$ cat src/rtl/dmem_arbiter.sv
// Two-port arbiter in front of a single data memory port: core (C) has priority,
// debug (D) is protected by a starvation counter and can lock the port for bursts.
module dmem_arbiter #(
  parameter int unsigned STARVE_LIMIT = 4,
  parameter int unsigned AW           = 32,
  parameter int unsigned DW           = 32
) (
  input  logic          clk,
  input  logic          rst,
  // Handshake: a requester raises req with stable fields and holds them until gnt;
  // gnt is combinational and marks the cycle the access is issued to memory.
  // Reads return rdata one cycle later, flagged by a single-cycle rvalid pulse.
  input  logic          c_req,
  input  logic          c_we,
  input  logic [AW-1:0] c_addr,
  input  logic [DW-1:0] c_wdata,
  input  logic [2:0]    c_whb,
  output logic          c_gnt,
  output logic          c_rvalid,
  output logic [DW-1:0] c_rdata,
  input  logic          d_req,
  input  logic          d_we,
  input  logic [AW-1:0] d_addr,
  input  logic [DW-1:0] d_wdata,
  input  logic [2:0]    d_whb,
  input  logic          d_lock,
  output logic          d_gnt,
  output logic          d_rvalid,
  output logic [DW-1:0] d_rdata,
  output logic [AW-1:0] mem_addr,
  output logic          mem_rw,
  output logic [DW-1:0] mem_wdata,
  output logic [2:0]    mem_whb,
  input  logic [DW-1:0] mem_rdata,
  output logic          locked
);

  typedef enum logic {
    ST_ARB    = 1'b0,
    ST_LOCKED = 1'b1
  } state_t;

  localparam logic [3:0] LIMIT = 4'(STARVE_LIMIT);

  state_t        state_q;
  logic [3:0]    starve_cnt_q;
  logic [DW-1:0] c_rdata_q;
  logic [DW-1:0] d_rdata_q;
  logic          c_rvalid_q;
  logic          d_rvalid_q;
  logic          c_grant;
  logic          d_grant;

  always_comb begin
    c_grant = 1'b0;
    d_grant = 1'b0;
    if (!rst) begin
      if (state_q == ST_LOCKED) begin
        d_grant = d_req;
      end else if (c_req && d_req) begin
        d_grant = (starve_cnt_q >= LIMIT);
        c_grant = !(starve_cnt_q >= LIMIT);
      end else begin
        c_grant = c_req;
        d_grant = d_req;
      end
    end
  end

  // Idle bus parks on a harmless read with the default word size code.
  always_comb begin
    mem_addr  = '0;
    mem_rw    = 1'b0;
    mem_wdata = '0;
    mem_whb   = 3'b010;
    if (c_grant) begin
      mem_addr  = c_addr;
      mem_rw    = c_we;
      mem_wdata = c_wdata;
      mem_whb   = c_whb;
    end else if (d_grant) begin
      mem_addr  = d_addr;
      mem_rw    = d_we;
      mem_wdata = d_wdata;
      mem_whb   = d_whb;
    end
  end

  always_ff @(posedge clk) begin
    if (rst) begin
      state_q      <= ST_ARB;
      starve_cnt_q <= '0;
      c_rdata_q    <= '0;
      d_rdata_q    <= '0;
      c_rvalid_q   <= 1'b0;
      d_rvalid_q   <= 1'b0;
    end else begin
      c_rvalid_q <= c_grant && !c_we;
      d_rvalid_q <= d_grant && !d_we;
      if (c_grant && !c_we) c_rdata_q <= mem_rdata;
      if (d_grant && !d_we) d_rdata_q <= mem_rdata;

      case (state_q)
        ST_ARB: begin
          // Counts only cycles where D was waiting and lost to C.
          if (c_grant && d_req) begin
            starve_cnt_q <= (starve_cnt_q == 4'hF) ? 4'hF : starve_cnt_q + 4'd1;
          end else begin
            starve_cnt_q <= '0;
          end
          if (d_grant && d_lock) state_q <= ST_LOCKED;
        end
        ST_LOCKED: begin
          starve_cnt_q <= '0;
          if (!d_lock) state_q <= ST_ARB;
        end
        default: begin
          state_q      <= ST_ARB;
          starve_cnt_q <= '0;
        end
      endcase
    end
  end

  assign c_gnt    = c_grant;
  assign d_gnt    = d_grant;
  assign c_rvalid = c_rvalid_q;
  assign d_rvalid = d_rvalid_q;
  assign c_rdata  = c_rdata_q;
  assign d_rdata  = d_rdata_q;
  assign locked   = (state_q == ST_LOCKED);

endmodule

$ cat config.mk
export PLATFORM = asap7
export DESIGN_NAME = dmem_arbiter
export DESIGN_NICKNAME = d
export VERILOG_FILES = /design/src/rtl/dmem_arbiter.sv
export SDC_FILE = /design/constraint.sdc
export NUM_CORES = 1
export LEC_CHECK = 0
export BUFFER_PORTS_ARGS = -buffer_cell BUFx2_ASAP7_75t_R
export CORE_MARGIN = 1
export CORE_UTILIZATION = 40
export CORNER = TC
export CTS_CLUSTER_DIAMETER = 10
export DETAILED_ROUTE_END_ITERATION = 8
export HOLD_SLACK_MARGIN = 6.0
export PLACE_DENSITY_LB_ADDON = 0.12
export SLEW_MARGIN = 40
export SYNTH_ARGS = -nofsm -noshare
export SYNTH_HDL_FRONTEND = slang
export SYNTH_SLANG_ARGS = --single-unit
$ cat constraint.sdc
# times in ps, capacitances in fF
create_clock -name clk -period 330 [get_ports clk]
set_input_delay 0 -clock clk [delete_from_list [all_inputs] [get_ports clk]]
set_output_delay 0 -clock clk [all_outputs]
set_load 5 [all_outputs]
Yosys cells after proc, flatten, opt, wreduce, memory -nomap -nowiden
Index checks and enable logic that the tools add are counted.
- add/subtract/negate cells: 1
- multiply operators: 0
- div/mod/pow operators: 0
- $lt $le $gt $ge: 1
- eq/ne operators: 1
- shift-type cells: 0
- mux-type cells: 20
- bitwise gates (word level): 1
- reductions and logical operators: 8
- operators by type and width (cell ; number):
    32-bit two-way mux ; 4
    1-bit two-way mux ; 10
    4-bit two-way mux ; 2
    4-bit case mux with 2 select lines ; 1
    3-bit two-way mux ; 2
    1-bit logical AND ; 5
    4-bit by 1-bit adder with 4-bit output, second input constant ; 1
    4-bit == test, second input constant ; 1
    4-bit by 3-bit >= comparator with 1-bit output, second input constant ; 1
    1-bit logical NOT ; 3
    1-bit case mux with 2 select lines ; 1
    1-bit inverter ; 1
- register bits: 71
- bits in latches: 0
- RAM bits: 0
- ROM bits: 0
- input port bits: 173
- output and inout bits: 137
- logic and storage cells: 38
- memories kept: 0

Longest topological paths before layout
Gate-level depths: netlist of run 1.
- word-level depth: 8
- mapped depth: 5
- depth with buffers taken out: 4

Worst setup path before layout of run 1
No wires, ideal clock.
- path type: register -> register
- from: register starve_cnt_q[2]
- to: register d_rdata_q[0] (netlist: d_rdata[0])
- library setup time: 17.1 ps
- data arrival time: 223.3 ps
- data required time: 312.9 ps
- path slack: 89.6 ps
- cell stages (with the launch flop): 6
- buffers on the path: 1
- clock period less this slack: 240.4 ps
- path through: DFFHQNx1 > AND4x2 > OR4x2 > INVx3 > BUFx4f > AO21x2
- word-level cells in the longest chain between the ends: 5
- ends and longest elaborated chain (what ; line ; RTL):
    start, declared ; 46 ; logic [3:0] starve_cnt_q;
    start signal, assigned ; 107 ; starve_cnt_q <= (starve_cnt_q == 4'hF) ? 4'hF : starve_cnt_q + 4'd1;
    4-bit by 3-bit >= comparator with 1-bit output ; 61 ; d_grant = (starve_cnt_q >= LIMIT);
    1-bit two-way mux ; 60 ; end else if (c_req && d_req) begin
    1-bit two-way mux ; 58 ; if (state_q == ST_LOCKED) begin
    1-bit two-way mux ; 57 ; if (!rst) begin
    1-bit logical AND ; 101 ; if (d_grant && !d_we) d_rdata_q <= mem_rdata;
    end signal, assigned ; 101 ;
    end, declared ; 48 ; logic [DW-1:0] d_rdata_q;
No other way between the ends.
A chain may end at the register's enable or synchronous reset.

Worst setup path in the final report of run 1
- from: register starve_cnt_q[3]
- to: output mem_addr[7]
- word-level cells in the longest chain between the ends: 6
- elaborated cells between the ends (all ways): 10
- classes of those cells: order compare (1); mux (8); reduce/logical (1)
- ends and longest elaborated chain (what ; line ; RTL):
    4-bit by 3-bit >= comparator with 1-bit output * ; 61, 62 ;
    1-bit two-way mux / 1-bit logical NOT (equally long branches) ; 60, 62 ;
    1-bit two-way mux, on equally long branches ; 58, 60 ;
    1-bit two-way mux, on equally long branches ; 57, 58 ;
    32-bit two-way mux / 1-bit two-way mux (equally long branches) ; 81, 57 ;
    32-bit two-way mux * ; 76 ; if (c_grant) begin
    end, declared ; 30 ; output logic [AW-1:0] mem_addr,
Every way passes the cells marked *; elsewhere a longest branch is shown, timed or not.

==> results of run 1 <==
==> worst reg2reg max path, delay by kind of cell (launching register included) <==
family	cells	stage delay, ps
flip-flops	1	66
buffers and inverters	2	72
AO/OA/AOI/OAI	1	47
AND/OR/NAND/NOR	2	103
==> cell families after synthesis <==
logic type	count (synthesis)	share of synthesized area, %
other cells	1	0.08767
simple gates	45	8.212
flops	71	41.50
buf+inv	115	13.38
compound gates	168	36.82
==> power by group through the flow <==
stage / clock network, W / logic, W / registers, W
2_1_floorplan: 0 / 0.000118 / 0.000283
3_3_place_gp: 0 / 0.000189 / 0.000283
3_5_place_dp: 0 / 0.000189 / 0.000283
4_1_cts: 0.000202 / 0.000209 / 0.000273
5_1_grt: 0.000210 / 0.000218 / 0.000273
6_report: 0.000200 / 0.000211 / 0.000273
==> state kept, by name, indices dropped and copies added (netlist names) <==
register,cells
c_rvalid,1
locked,1
d_rvalid,1
c_rdata,32
d_rdata,32
starve_cnt_q,4
==> repair_timing <==
| item | CTS | global route |
|---|---|---|
| setup buffers | 0 | 2 |
| resized for setup | 5 | 3 |
| endpoints found under the hold margin | 68 | 4 |
| hold buffers | 101 | 4 |
| setup endpoints to repair | 68 | 68 |
==> worst max-delay path by stage <==
stage,startpoint,to,depth (start not counted)
5_1_grt,starve_cnt_q[3],mem_addr[17],5
3_3_place_gp,starve_cnt_q[2],d_rdata[7],4
4_1_cts,starve_cnt_q[2],mem_whb[1],6
3_5_place_dp,starve_cnt_q[2],d_rdata[2],4
6_report,starve_cnt_q[3],mem_addr[7],5
2_1_floorplan,starve_cnt_q[2],d_rdata[0],5
==> synthesized netlist by cell type, drive strengths merged <==
cell | count | share of area [%]
OAI21 | 1 | 0.23
NAND2 | 3 | 0.53
OR4 | 1 | 0.23
OR2 | 1 | 0.18
NOR2 | 1 | 0.18
OA21 | 64 | 13
AND4 | 2 | 0.44
DFFHQN | 71 | 41
AO21 | 32 | 6.5
AO211 | 1 | 0.47
AND3 | 33 | 5.8
BUF | 40 | 6.8
INV | 75 | 6.6
OR3 | 1 | 0.18
AOI22 | 1 | 0.29
AND2 | 2 | 0.47
OA211 | 1 | 0.23
TIELO | 1 | 0.088
AO32 | 67 | 16
AOI211 | 1 | 0.35
AND5 | 1 | 0.23
==> layout make-up <==
| class | instances | area (um^2) |
|---|---|---|
| clock inverter | 4 | 0.5978 |
| tie | 1 | 0.04374 |
| tap | 82 | 2.391 |
| multi-input combinational | 213 | 22.47 |
| fill | 678 | 40.63 |
| inverter | 75 | 3.324 |
| sequential | 71 | 20.70 |
| timing repair buffer | 424 | 31.35 |
| clock buffer | 12 | 1.633 |
==> per-stage QoR <==
stage / util (%) / power (W) / instance area, um^2 / hold slack (ps)
floorplan: - / 0.0004011 / 49.89 / 8.198
global placement: 58.74 / 0.0004718 / 72.33 / 26.80
detailed placement: 58.74 / 0.0004725 / 72.33 / 27.23
CTS: 66.58 / 0.0006841 / 81.98 / 7.683
global route: 67.00 / 0.0007015 / 82.51 / 6.150
finish: 67.00 / 0.0006838 / 82.51 / 7.897
==> metal layers <==
layer	GRT usage [%]	share of wire, %
M6	0	0
M7	0	0
M5	6.759	9.0
M2	24.09	33
M4	9.721	17
M3	21.36	41
==> metrics.md, run 1 <==
| Metric | Value |
|---|---|
| GRT Residual Overflow | `0` |
| Non-Filler Instances | `882` |
| CTS tree | `done` |
| Longest Clk Path Bufs | `2` |
| Hold Path Sink | `c_rdata[14]` |
| CP peak stage delay | `68 ps` |
| Synthesized area | `49.89 um^2` |
| Bufs and invs on worst path | `3` |
| Final setup viols | `0` |
| WL M3 | `757 um` |
| Leak pwr | `81.25 nW` |
| Final slew viol count | `0` |
| Switching power share of the total | `31.23%` |
| Synth cell types | `28` |
| DRT iter0 DRCs | `119` |
| Worst hold path startpoint | `mem_rdata[14]` |
| Status | `completed` |
| Placed Cells | `759` |
| Initial Util | `40.52%` |
| Die Width | `13.17 um` |
| Worst reg-to-reg path cell count | `5` |
| P_int | `0.0004702 W` |
| Layout overhead on the synthesized area | `65.37%` |
| Dpl ws | `43.58 ps` |
| Crit path launch type | `register` |
| Clk_skew | `4.177 ps` |
| Cell count after synthesis | `400` |
| Data arrival time of the worst path | `319 ps` |
| Root Buffer | `BUFx4` |
| Commonest non-fill, non-tap cell in the layout | `BUFx2` |
| Largest net degree at the start of global routing | `72` |
| Cells on Worst Hold Path | `5` |
| Switching power | `0.0002135 W` |
| Reg-to-reg setup timing slack | `32 ps` |
| Critical path class | `register to output port` |
| Max-cap violations | `0` |
| WL final | `1828 um` |
| Sequential element share of the synthesized area | `41.50%` |
| Total GRT Usage | `12.37%` |
| # diodes | `0` |
| First-pass GRT wire length | `2781 um` |
| WL M2 | `598 um` |
| CP max FO | `68` |
| Seq pwr share | `39.9%` |
| Fmax | `3134 MHz` |
| Final worst-path cycle share | `96.70%` |
| Num ports | `310` |
| Num rows | `41` |
| 1st-pass router iterations | `4` |
| Worst r2r dst | `d_rdata[29]` |
| Measured slew at the worst slew-check pin | `171.6 ps` |
| Critical Path, Cell by Cell | `AND4x2 -> INVx1 -> BUFx6f -> AO32x1 -> BUFx2` |
| DR WL M4 | `307 um` |
| Die Span Y | `13.17 um` |
| Relative slew slack | `46.37%` |
| Via count | `5966` |
| Pwr dens | `8288 mW/mm^2` |
| Via-to-Cell Ratio | `6.764` |
| Commonest cells after routing, fill and taps aside | `BUFx2 (415), INVx1 (73), DFFHQNx1 (71)` |
| Setup_tns | `0 ps` |
| Worst skew pair latency | `62 ps` |
| Share of layout cells above drive strength 1 | `67.88%` |
| DRT antenna net count | `0` |
| GP Congestion | `0.6503` |
| Net Count, Synth | `573` |
| Clock transition at the registers of the reported paths | `26 ps` |
| Nets | `968` |
| Reg2reg start | `starve_cnt_q[2]` |
| Drt drc | `0` |
| Worst vdd ir | `6109 uV` |
| Post-route setup slack | `10.90 ps` |
| Comb power frac | `30.9%` |
| Post-Syn Area per Cell | `0.1247 um^2` |
| #FFs+latches synth | `71` |
| RSZ-0062 raised after global routing | `no` |
| Clock power share | `29.3%` |
| Core ar. | `123.1 um^2` |
| Slowest stage cell, crit path | `DFFHQNx1` |
| H-tree Lvls | `3` |
| Die area | `173.4 um^2` |
| WL/cell | `2.073 um` |
| Input/output buffers | `309` |
| CP endpoint kind | `output port` |
| CP required | `330 ps` |
| Tightest Hold Check Type | `primary input to register` |
| CTS Buf Count | `9` |
| Vias in the first global route | `5624` |
| Warnings, synthesis | `1` |
| Family with the most delay on the worst path | `buffers and inverters` |
| Final HPWL from detailed placement | `1366 um` |
| Post-route minimum period | `319.1 ps` |
| Clk sink count | `71` |
| Final hold vios | `0` |
Note: power is estimated with default switching activity, not from simulation.
==> run 2, diff against run 1 <==
--- a/config.mk
+++ b/config.mk
@@ -6,8 +6,10 @@
 export NUM_CORES = 1
 export LEC_CHECK = 0
 export BUFFER_PORTS_ARGS = -buffer_cell BUFx2_ASAP7_75t_R
+export CELL_PAD_IN_SITES_DETAIL_PLACEMENT = 1
+export CELL_PAD_IN_SITES_GLOBAL_PLACEMENT = 1
 export CORE_MARGIN = 1
-export CORE_UTILIZATION = 40
+export CORE_UTILIZATION = 29
 export CORNER = TC
 export CTS_CLUSTER_DIAMETER = 10
 export DETAILED_ROUTE_END_ITERATION = 8
==> metrics.md, run 2 (same netlist as run 1, synthesis figures left out) <==
| Metric | Value |
|---|---|
| Failing checks | `negative setup slack` |
| # diodes | `0` |
| Relative slew slack | `44.52%` |
| Core ar. | `169.4 um^2` |
| Measured slew at the worst slew-check pin | `177.5 ps` |
| Root Buffer | `BUFx4` |
| Final slew viol count | `0` |
| DR WL M4 | `306 um` |
| Initial Util | `29.46%` |
| Layout overhead on the synthesized area | `67.33%` |
| Clk_skew | `4.740 ps` |
| Fmax | `3028 MHz` |
| GP Congestion | `0.6210` |
| Dpl ws | `42.61 ps` |
| Data arrival time of the worst path | `330 ps` |
| Slowest stage cell, crit path | `DFFHQNx1` |
| CTS tree | `done` |
| CP peak stage delay | `70 ps` |
| GRT Residual Overflow | `0` |
| Family with the most delay on the worst path | `buffers and inverters` |
| Clk sink count | `71` |
| CP endpoint kind | `output port` |
| Share of layout cells above drive strength 1 | `68.43%` |
| Die Width | `15.12 um` |
| Largest net degree at the start of global routing | `70` |
| Input/output buffers | `309` |
| Setup_tns | `-0.2477 ps` |
| Worst skew pair latency | `64 ps` |
| WL final | `2110 um` |
| Num rows | `48` |
| WL M3 | `862 um` |
| Leak pwr | `81.81 nW` |
| Final worst-path cycle share | `100.1%` |
| Num ports | `310` |
| Register Area | `20.70 um^2` |
| Drt drc | `0` |
| DRT antenna net count | `0` |
| Worst vdd ir | `2388 uV` |
| Final HPWL from detailed placement | `1564 um` |
| Clock transition at the registers of the reported paths | `25 ps` |
| First-pass GRT wire length | `3037 um` |
| Nets | `982` |
| CP max FO | `68` |
| Pwr dens | `7878 mW/mm^2` |
| Die area | `228.5 um^2` |
| Via count | `5905` |
| Via-to-Cell Ratio | `6.489` |
| Die Span Y | `15.12 um` |
| Placed Area | `72.86 um^2` |
| Critical Path, Cell by Cell | `AND4x2 -> INVx1 -> BUFx6f -> AO32x1 -> BUFx2` |
| CP required | `330 ps` |
| Final setup viols | `1` |
| 1st-pass router iterations | `4` |
| Tightest Hold Check Type | `primary input to register` |
| Status | `finished with violations` |
| Total GRT Usage | `10.59%` |
| H-tree Lvls | `3` |
| WL M2 | `714 um` |
| Vias in the first global route | `5920` |
| Commonest cells after routing, fill and taps aside | `BUFx2 (429), INVx1 (73), DFFHQNx1 (71)` |
| Post-route minimum period | `330.2 ps` |
| Commonest non-fill, non-tap cell in the layout | `BUFx2` |
| Multi-input gate area | `22.47 um^2` |
| DRT iter0 DRCs | `205` |
| Fin area | `83.49 um^2` |
| Bufs and invs on worst path | `3` |
| Post-route setup slack | `-0.2477 ps` |
| Longest Clk Path Bufs | `2` |
| WHS | `9.277 ps` |
| Critical path class | `register to output port` |
| Max-cap violations | `0` |
| WL/cell | `2.319 um` |
| RSZ-0062 raised after global routing | `yes` |
| Crit path launch type | `register` |
| Final hold vios | `0` |
| Fillers | `1360` |
| CTS Buf Count | `9` |
## run 2: cell count changes in the layout (fill, tap and decap cells not counted)
cell,delta
BUFx2,+14
BUFx12,+1
BUFx24,-1
CKINVDCx5p33,-1
INVx3,+1
## run 2: timing repair
| item | 4_1_cts | 5_1_grt |
|---|---|---|
| hold buffers | 101 | 17 |
| hold endpoints to repair | 68 | 17 |
| setup buffers | 0 | 2 |
| setup endpoints to repair | 0 | 47 |
| resized for setup | 0 | 6 |
## run 2: final cells by class
type                    instances  area share (%)
clock buffers                  12           1.519
clock inverters                 4          0.4191
inverters                      75           3.982
multi-input cells             213           26.91
flip-flops and latches         71           24.80
well taps                      96           3.353
tie cells                       1         0.05239
repair buffers                438           38.96
## run 2: final timing paths
check / startpoint / cells past startpoint / end / slack (ps)
max reg2reg: starve_cnt_q[2] / 5 / d_rdata[14] / 30
max: starve_cnt_q[2] / 5 / mem_addr[8] / -0.2
min reg2reg: c_rdata[28] / 2 / c_rdata[28] / 67
min: mem_rdata[29] / 5 / c_rdata[29] / 9
## run 2: report_power, final
group | switching (W) | total (W) | leakage [nW] | internal, W
sequential | 0.00000365 | 0.000273 | 15.8 | 0.000269
combinational | 0.000114 | 0.000216 | 64.1 | 0.000102
clock | 0.0000953 | 0.000169 | 1.93 | 0.0000737
## run 2: worst min-delay path: cells and delay by family
family                 cells  cell delay [ps]
AOI/OAI and AO/OA          2               38
buffers and inverters      3               51
## run 2: metrics by stage
step / power (W) / utilization [%] / cells
floorplan: 0.0004011 / - / 400
global placement: 0.0004737 / 43.02 / 773
detailed placement: 0.0004749 / 43.02 / 773
CTS: 0.0006556 / 48.32 / 890
global route: 0.0006770 / 49.29 / 910
finish: 0.0006577 / 49.29 / 910
## run 2: routing by layer
layer	vias up	part of all wire (%)	GRT usage, %
M1	2253	-	-
M2	2931	34	20.34
M3	506	41	18.43
M4	213	15	7.831
M5	2	11	6.041
M6	0	0	0
M7	-	0	0
==> run 3, diff against run 2 <==
--- a/config.mk
+++ b/config.mk
@@ -15,7 +15,9 @@
 export DETAILED_ROUTE_END_ITERATION = 8
 export HOLD_SLACK_MARGIN = 6.0
 export PLACE_DENSITY_LB_ADDON = 0.12
+export SKIP_CTS_REPAIR_TIMING = 1
 export SLEW_MARGIN = 40
 export SYNTH_ARGS = -nofsm -noshare
 export SYNTH_HDL_FRONTEND = slang
 export SYNTH_SLANG_ARGS = --single-unit
+export TNS_END_PERCENT = 30
==> metrics.md, run 3 (same netlist as run 1, synthesis figures left out) <==
| Metric | Value |
|---|---|
| Status | `completed` |
| CP required | `330 ps` |
| Final HPWL from detailed placement | `1564 um` |
| Root Buffer | `BUFx4` |
| CTS tree | `done` |
| WL/cell | `2.314 um` |
| Worst skew pair latency | `64 ps` |
| Die Span Y | `15.12 um` |
| M2 Use GR | `19.38%` |
| Relative slew slack | `42.44%` |
| Worst r2r dst | `d_rdata[14]` |
| Leak pwr | `81.94 nW` |
| Drt drc | `0` |
| Max-cap violations | `0` |
| DRT iter0 DRCs | `179` |
| Worst reg-to-reg path cell count | `5` |
| Commonest cells after routing, fill and taps aside | `BUFx2 (431), INVx1 (73), DFFHQNx1 (71)` |
| Input/output buffers | `309` |
| Num rows | `48` |
| Core ar. | `169.4 um^2` |
| Vias in the first global route | `5377` |
| Nets | `984` |
| Via-to-Cell Ratio | `6.465` |
| Share of layout cells above drive strength 1 | `68.50%` |
| Post-route minimum period | `327.5 ps` |
| Die area | `228.5 um^2` |
| GRT Residual Overflow | `0` |
| CP max FO | `68` |
| GR peak layer | `M2` |
| Num ports | `310` |
| Placed Area | `72.86 um^2` |
| CTS Buf Count | `9` |
| Clk sink count | `71` |
| H-tree Lvls | `3` |
| Reg2reg start | `starve_cnt_q[2]` |
| Initial Util | `29.46%` |
| Post-route setup slack | `2.520 ps` |
| Fin area | `83.63 um^2` |
| Crit path launch type | `register` |
| Layout overhead on the synthesized area | `67.62%` |
| GR Util M3 | `16.66%` |
| GP Congestion | `0.6210` |
| Measured slew at the worst slew-check pin | `184.2 ps` |
| Data arrival time of the worst path | `327 ps` |
| Largest net degree at the start of global routing | `70` |
| Pwr dens | `7859 mW/mm^2` |
| Clock transition at the registers of the reported paths | `24 ps` |
| # diodes | `0` |
| 1st-pass router iterations | `4` |
| Commonest non-fill, non-tap cell in the layout | `BUFx2` |
| Setup_tns | `0 ps` |
| Critical path class | `register to output port` |
| Final setup viols | `0` |
| Worst hold path startpoint | `mem_rdata[5]` |
| M4 GRT Util | `8.056%` |
| Longest Clk Path Bufs | `2` |
| Worst vdd ir | `2373 uV` |
| Fmax | `3054 MHz` |
| First-pass GRT wire length | `2853 um` |
| Final slew viol count | `0` |
| Die Width | `15.12 um` |
| Hold Path Sink | `c_rdata[5]` |
| DRT antenna net count | `0` |
| WL final | `2110 um` |
| Final Power | `0.0006573 W` |
| Cells on Worst Hold Path | `5` |
| Clk_skew | `4.556 ps` |
| Tightest Hold Check Type | `primary input to register` |
| Final hold vios | `0` |
| Reg-to-reg setup timing slack | `29 ps` |
| Total GRT Usage | `10.04%` |
| Dpl ws | `42.61 ps` |
| CP endpoint kind | `output port` |
| Final worst-path cycle share | `99.24%` |
| Via count | `5896` |
| RSZ-0062 raised after global routing | `yes` |
-- run 3: cell types whose count changed in the layout (fill, tap and decap cells not counted) --
cell,delta
BUFx2,+2
-- run 3: worst max-delay path, cell delays in order (launching register included) --
cell and delay, ps:
DFFHQNx1 70, AND4x2 47, INVx1 13, BUFx6f 30
AO32x1 48, BUFx2 30
-- run 3: cell type report --
type                    count  area (um^2)
clock buffers              12        1.268
fillers                  1361        85.73
repair buffers            440        32.67
tie cells                   1      0.04374
flip-flops and latches     71        20.70
inverters                  75        3.324
well taps                  96        2.799
clock inverters             4       0.3499
multi-input cells         213        22.47
-- run 3: worst max path at each step --
stage               depth (start not counted)  slack, ps             from           end
finish                                      5          3  starve_cnt_q[2]   mem_addr[6]
global route                                5         -4  starve_cnt_q[2]  mem_addr[14]
CTS                                         6          6  starve_cnt_q[2]    mem_whb[1]
detailed placement                          4         43  starve_cnt_q[2]    d_rdata[2]
global placement                            4         48  starve_cnt_q[2]    d_rdata[6]
floorplan                                   5         90  starve_cnt_q[2]    d_rdata[0]
-- run 3: per-layer routing --
layer / vias up / routed length (um)
M7: - / 0
M6: 0 / 0
M5: 0 / 221
M4: 208 / 300
M3: 463 / 874
M2: 2968 / 714
M1: 2257 / -
-- run 3: stage by stage --
step                      instances  hold slack (ps)  util, %
final                           912            8.820    49.38
after floorplan                 400            8.198        -
after global placement          773            27.23    43.02
after CTS                       789           -43.73    43.97
after global routing            912            6.047    49.38
after detailed placement        773            27.50    43.02
-- run 3: where the power goes --
group	leakage [nW]	internal [W]	switching [W]
sequential	15.8	0.000269	0.00000365
combinational	64.2	0.000103	0.000114
clock	1.93	0.0000737	0.0000944
total	81.9	0.000445	0.000212
